$ cat src/rtl/glitch_sequencer.sv
`default_nettype none
// ============================================================================
// glitch_sequencer : I2C byte-pattern matcher driving a timed DAC level program
// Revision 1.0 - parametrised successor of the 1.2V-rail substitution core
// ============================================================================
module glitch_sequencer #(
  parameter int              NUM_CH   = 2,
  parameter int              CH_W     = 1,
  parameter int              PKT_W    = 9,
  parameter int              DAC_W    = 8,
  parameter int              OPND_W   = 32,
  parameter int              ADDR_W   = 6,
  parameter logic [DAC_W-1:0] DAC_IDLE = '1
) (
  input  logic                         clk,
  input  logic                         reset,
  input  logic [NUM_CH-1:0]            i_ch_valid,
  input  logic [NUM_CH*PKT_W-1:0]      i_ch_data,
  input  logic [NUM_CH-1:0]            i_ch_sop,
  input  logic [NUM_CH-1:0]            i_ch_eot,
  input  logic                         i_prog_we,
  input  logic [ADDR_W-1:0]            i_prog_addr,
  input  logic [2+CH_W+OPND_W-1:0]     i_prog_wdata,
  input  logic                         i_arm,
  input  logic                         i_abort,
  input  logic                         i_loop_en,
  output logic [DAC_W-1:0]             o_dac_level,
  output logic                         o_busy,
  output logic                         o_done,
  output logic [ADDR_W-1:0]            o_pc,
  output logic [15:0]                  o_fail_count
);

  localparam int         c_INSTR_W  = 2 + CH_W + OPND_W;
  localparam int         c_DEPTH    = 2 ** ADDR_W;
  localparam logic [1:0] c_OP_MATCH = 2'd0;
  localparam logic [1:0] c_OP_DELAY = 2'd1;
  localparam logic [1:0] c_OP_DAC   = 2'd2;

  typedef enum logic [1:0] {
    S_IDLE  = 2'd0,
    S_FETCH = 2'd1,
    S_EXEC  = 2'd2,
    S_DONE  = 2'd3
  } state_t;

  state_t                r_state;
  logic [c_INSTR_W-1:0]  r_mem [0:c_DEPTH-1];
  logic [c_INSTR_W-1:0]  r_instr;
  logic [ADDR_W-1:0]     r_pc;
  logic [DAC_W-1:0]      r_dac;
  logic [15:0]           r_fail;
  logic [OPND_W-1:0]     r_cnt;
  logic                  r_first;
  logic                  r_arm_d;
  logic                  r_busy;
  logic                  r_done;

  logic [1:0]            w_op;
  logic [CH_W-1:0]       w_ch;
  logic [OPND_W-1:0]     w_opnd;
  logic                  w_sel_valid;
  logic                  w_sel_restart;
  logic [PKT_W-1:0]      w_sel_data;

  assign w_op   = r_instr[c_INSTR_W-1 -: 2];
  assign w_ch   = r_instr[OPND_W +: CH_W];
  assign w_opnd = r_instr[OPND_W-1:0];

  // A channel index with no matching lane leaves every strobe low, so it never matches.
  always_comb begin
    w_sel_valid   = 1'b0;
    w_sel_restart = 1'b0;
    w_sel_data    = '0;
    for (int i = 0; i < NUM_CH; i++) begin
      if (w_ch == CH_W'(i)) begin
        w_sel_valid   = i_ch_valid[i];
        w_sel_restart = i_ch_sop[i] | i_ch_eot[i];
        w_sel_data    = i_ch_data[i*PKT_W +: PKT_W];
      end
    end
  end

  // Program store is frozen while a sequence runs.
  always_ff @(posedge clk) begin
    if (i_prog_we && (r_state == S_IDLE || r_state == S_DONE))
      r_mem[i_prog_addr] <= i_prog_wdata;
    r_instr <= r_mem[r_pc];
  end

  always_ff @(posedge clk) begin
    if (reset) begin
      r_state <= S_IDLE;
      r_dac   <= DAC_IDLE;
      r_pc    <= '0;
      r_fail  <= '0;
      r_cnt   <= '0;
      r_first <= 1'b0;
      r_arm_d <= 1'b0;
      r_busy  <= 1'b0;
      r_done  <= 1'b0;
    end else begin
      r_arm_d <= i_arm;
      if (i_abort) begin
        r_state <= S_IDLE;
        r_dac   <= DAC_IDLE;
        r_pc    <= '0;
        r_cnt   <= '0;
        r_first <= 1'b0;
        r_busy  <= 1'b0;
        r_done  <= 1'b0;
      end else begin
        case (r_state)
          S_IDLE: begin
            if (i_arm && !r_arm_d) begin
              r_state <= S_FETCH;
              r_pc    <= '0;
              r_busy  <= 1'b1;
            end
          end
          S_FETCH: begin
            r_state <= S_EXEC;
            r_first <= 1'b1;
          end
          S_EXEC: begin
            r_first <= 1'b0;
            case (w_op)
              c_OP_MATCH: begin
                // A packet boundary restarts the pattern and swallows any word in that cycle.
                if (w_sel_restart) begin
                  if (r_pc != '0) begin
                    r_pc    <= '0;
                    r_state <= S_FETCH;
                  end
                end else if (w_sel_valid) begin
                  r_state <= S_FETCH;
                  if (w_sel_data == w_opnd[PKT_W-1:0]) begin
                    r_pc <= r_pc + 1'b1;
                  end else begin
                    r_pc <= '0;
                    if (r_fail != 16'hFFFF)
                      r_fail <= r_fail + 16'd1;
                  end
                end
              end
              c_OP_DELAY: begin
                if (r_first) begin
                  if (w_opnd == '0) begin
                    r_pc    <= r_pc + 1'b1;
                    r_state <= S_FETCH;
                  end else begin
                    r_cnt <= w_opnd - 1'b1;
                  end
                end else if (r_cnt == '0) begin
                  r_pc    <= r_pc + 1'b1;
                  r_state <= S_FETCH;
                end else begin
                  r_cnt <= r_cnt - 1'b1;
                end
              end
              c_OP_DAC: begin
                r_dac   <= w_opnd[DAC_W-1:0];
                r_pc    <= r_pc + 1'b1;
                r_state <= S_FETCH;
              end
              default: begin
                if (i_loop_en) begin
                  r_pc    <= '0;
                  r_state <= S_FETCH;
                end else begin
                  r_state <= S_DONE;
                  r_busy  <= 1'b0;
                  r_done  <= 1'b1;
                end
              end
            endcase
          end
          default: begin
            if (!i_arm) begin
              r_state <= S_IDLE;
              r_done  <= 1'b0;
            end
          end
        endcase
      end
    end
  end

  assign o_dac_level  = r_dac;
  assign o_busy       = r_busy;
  assign o_done       = r_done;
  assign o_pc         = r_pc;
  assign o_fail_count = r_fail;

endmodule
`default_nettype wire

$ cat config.mk
export PLATFORM = ihp-sg13g2
export DESIGN_NAME = glitch_sequencer
export DESIGN_NICKNAME = d
export VERILOG_FILES = /design/src/rtl/glitch_sequencer.sv
export SDC_FILE = /design/constraint.sdc
export NUM_CORES = 2
export LEC_CHECK = 0
export BUFFER_PORTS_ARGS = -buffer_cell sg13g2_buf_2
export CORE_ASPECT_RATIO = 2
export CORE_MARGIN = 35
export CORE_UTILIZATION = 45
export DETAILED_ROUTE_END_ITERATION = 16
export MAX_ROUTING_LAYER = Metal4
export PLACE_DENSITY_LB_ADDON = 0.3
export SYNTH_ARGS = -nofsm -noshare
export SYNTH_HDL_FRONTEND = slang
export SYNTH_SLANG_ARGS = --single-unit
$ cat constraint.sdc
create_clock -name clk -period 1.91 [get_ports clk]
set_clock_uncertainty 0.15 [all_clocks]
set_input_delay 0.0955 -clock clk [delete_from_list [all_inputs] [get_ports clk]]
set_output_delay 0.0955 -clock clk [all_outputs]
set_load 0.005 [all_outputs]
==> impl_metrics.csv <==
group,metric,value,unit
outcome,status,"finished, violations left",
outcome,violations,"fanout limit, setup timing",
floorplan,pin_count,103,
floorplan,start_util,45.3,%
grt,grt_pass1_vias,70600,
grt,track_usage,14.2,%
place,dp_slack,-470,ps
timing,hold_violations,0,
synthesis,yosysWarnings,1,
synthesis,synth_seq_area_share,57.4,%
timing,rsz0062_at_grt,"yes",
timing,maxSlewHeadroom,79.6,%
worst_setup_path,cp-start-kind,"register",
clock_network,root_buffer,"buf_16",
timing,setup-tns-final,-1070,ps
floorplan,die_area,548000,um^2
route,vias,67000,
cells_and_area,finalInstanceArea,252000,um^2
synthesis,synth_flop_cell,"dfrbpq_1",
worst_hold_path,hp-class,"reg -> reg",
clock_network,numCtsBuffers,366,
timing,tightest_slew,511,ps
route,wl_metal3,169000,um
synthesis,synth_area,200000,um^2
cells_and_area,nNetsFinal,10500,
worst_setup_path,reg2regPathDepth,9,
worst_setup_path,end_kind,"register",
timing,finalCritPeriodShare,110,%
timing,drv_slew,0,
cells_and_area,drive_above_1_share,13.4,%
grt,antenna_found_initial,5,
power,power_leakage,14100,nW
cells_and_area,fillers,20900,
worst_setup_path,reg2reg_from,"o_pc[0]$_SDFFE_PP0P_",
worst_setup_path,crit_start,"o_pc[0]$_SDFFE_PP0P_",
place,place_inst,9837,
route,routed_wl,455000,um
place,placed_area,228000,um^2
timing,fmax,474,MHz
floorplan,die_y,1010,um
worst_setup_path,endpoint,"r_instr[1]$_DFF_P_",
route,metal2_length,273000,um
worst_setup_path,cp.arrival,2140,ps
synthesis,synth_cell_types,40,
power,cellPowerDensity,521,nW/um^2
worst_setup_path,cp_data_required_time,1940,ps
grt,grt_pass1_wl,640000,um
cells_and_area,area_delta_synth_final,26.0,%
floorplan,num_rows,248,
place,port_buffers,102,
floorplan,core,442000,um^2
clock_network,path_clk_slew,20,ps
clock_network,clock-sinks,2343,
synthesis,synth_cells,6867,
power,finalPower,131,mW
worst_setup_path,r2r-end,"r_instr[1]$_DFF_P_",
synthesis,synth_area_leader_cell,"dfrbpq_1",
route,drcViolationCount,0,
route,drt_pass1_iterations,5,
synthesis,synthTopCellsByArea,"dfrbpq_1, mux2_1, mux4_1",
floorplan,tapCellCount,0,
route,antenna_left,0,
synthesis,synth-seq-cells,2343,
flow_run,maxCapViolCount,0,
synthesis,syn_avg_cell_area,29.1,um^2
route,drt_iter0_markers,4238,
worst_setup_path,rrSetupSlack,-200,ps
timing,layout_setup_ws,-199,ps
place,place.gp.congestion,0.600,
route,wl_metal4,13000,um
grt,grt_max_degree,9,
timing,setup_violations,20,
timing,final.min_clock_period,2110,ps
timing,drv_fanout,2,
power,vdd_drop_max,24000,uV
grt,overflow,0,
synthesis,synth_top_cell_area_share,57.4,%
clock_network,htree_levels,6,
clock_network,cts_tree,"built",
route,via_per_inst,6.40,
floorplan,die_w,541,um
place,hpwl,349000,um
route,wl_per_cell,43.4,um
clock_network,cts_max_path_buffers,4,
worst_setup_path,critPathKind,"reg -> reg",
worst_setup_path,timing.critical_path.fanout_max,8,
cells_and_area,fin_cells,10500,
clock_network,clock_latency,450,ps
==> stage by stage <==
step	util [%]	hold slack (ps)
6_report	57.0	149
5_1_grt	57.0	0.627
4_1_cts	56.5	1.48
3_5_place_dp	51.6	136
3_3_place_gp	51.6	137
2_1_floorplan	-	99.2
==> state kept, by name (all words and copies together) (netlist names) <==
signal / flops
o_fail_count: 16
o_pc: 6
r_first: 1
r_arm_d: 1
r_mem: 2240
r_state: 2
o_done: 1
o_busy: 1
o_dac_level: 8
r_cnt: 32
r_instr: 35
==> critical path, stage by stage, from the launching register on <==
cell      delay [ps]
dfrbpq_2         200
buf_16            90
buf_2             80
buf_8             90
buf_4            110
mux4_1           140
mux4_1           250
nand2b_2         150
a22oi_1          170
nand3_1          410
==> worst min path at each step <==
stage	from	end	slack [ps]	cells after the start
4_1_cts	i_prog_wdata[5]	r_mem[20][5]$_DFFE_PP_	1	3
2_1_floorplan	i_loop_en	o_done$_SDFFE_PP0P_	100	3
5_1_grt	i_prog_wdata[6]	r_mem[12][6]$_DFFE_PP_	0.6	3
3_3_place_gp	i_arm	r_arm_d$_SDFF_PP0_	140	2
6_report	o_busy$_SDFFE_PP0P_	o_busy$_SDFFE_PP0P_	150	2
3_5_place_dp	i_arm	r_arm_d$_SDFF_PP0_	140	2
==> metal layers <==
layer | track usage [%] | vias to the layer above | part of all wire, %
Metal3 | 13.8 | 1352 | 37
Metal1 | - | 33000 | -
Metal5 | - | - | 0
Metal4 | 0.451 | 0 | 2.9
Metal2 | 28.5 | 32700 | 60
==> logic make-up after synthesis <==
kind of cell	synth area share, %
other cells	0.00363
buf+inv	5.19
simple gates	2.06
mux	34.3
compound gates	0.813
xor+xnor	0.305
flops	57.4
==> placed cells by master (no fill, tap or decap), types with 48 or more instances in the layout <==
cell type,count
mux2_1,2271
dlygate4sd3_1,87
nand2_1,61
mux4_1,717
a21oi_1,48
tiehi,2343
buf_16,598
nor2_2,49
buf_4,133
buf_1,734
dfrbpq_1,2336
o21ai_1,50
nand3_1,63
buf_2,292
buf_8,274
nor2_1,67
==> synthesized netlist by cell type (2+ instances only) <==
cell	count
buf_4	138
nor4_2	13
a22oi_1	31
and4_1	3
nor2b_1	24
xnor2_1	35
or4_1	4
a221oi_1	16
buf_1	392
nor3_2	4
nand2_2	2
or2_1	8
dfrbpq_1	2343
nand3b_1	15
nor4_1	9
xor2_1	7
buf_2	163
nand2b_1	31
or3_1	4
nand3_1	63
and3_1	3
nand2_1	78
nor2_2	2
o21ai_1	50
nor3_1	27
nand4_1	18
mux2_1	2271
a21o_1	8
mux4_1	717
inv_1	24
and2_1	28
nor2_1	114
a21oi_2	4
buf_8	164
a21oi_1	49
==> area by class of cell <==
type | count | area, um^2 | share of cell area [%]
diodes | 11 | 59.9 | 0.0238
clock buffers | 393 | 17800 | 7.07
clock inverters | 1 | 5.44 | 0.00216
inverters | 25 | 143 | 0.0569
multi-input cells | 3640 | 75200 | 29.8
flip-flops and latches | 2343 | 115000 | 45.5
tie cells | 2343 | 17000 | 6.75
repair buffers | 1725 | 27100 | 10.7
==> report_power, final <==
| group | internal, mW | switching (mW) |
|---|---|---|
| clock network | 29.9 | 15.4 |
| logic | 5.68 | 3.57 |
| registers | 74.5 | 2.25 |
==> repair_timing <==
action | 4_1_cts | 5_1_grt
endpoints found under the hold margin | 1805 | 11
hold buffers | 85 | 3
endpoints found under the setup margin | 856 | 719
setup buffers | 64 | 98
resized for setup | 203 | 163
pin swaps | 15 | 28
Power figures use the tool's default switching activity.
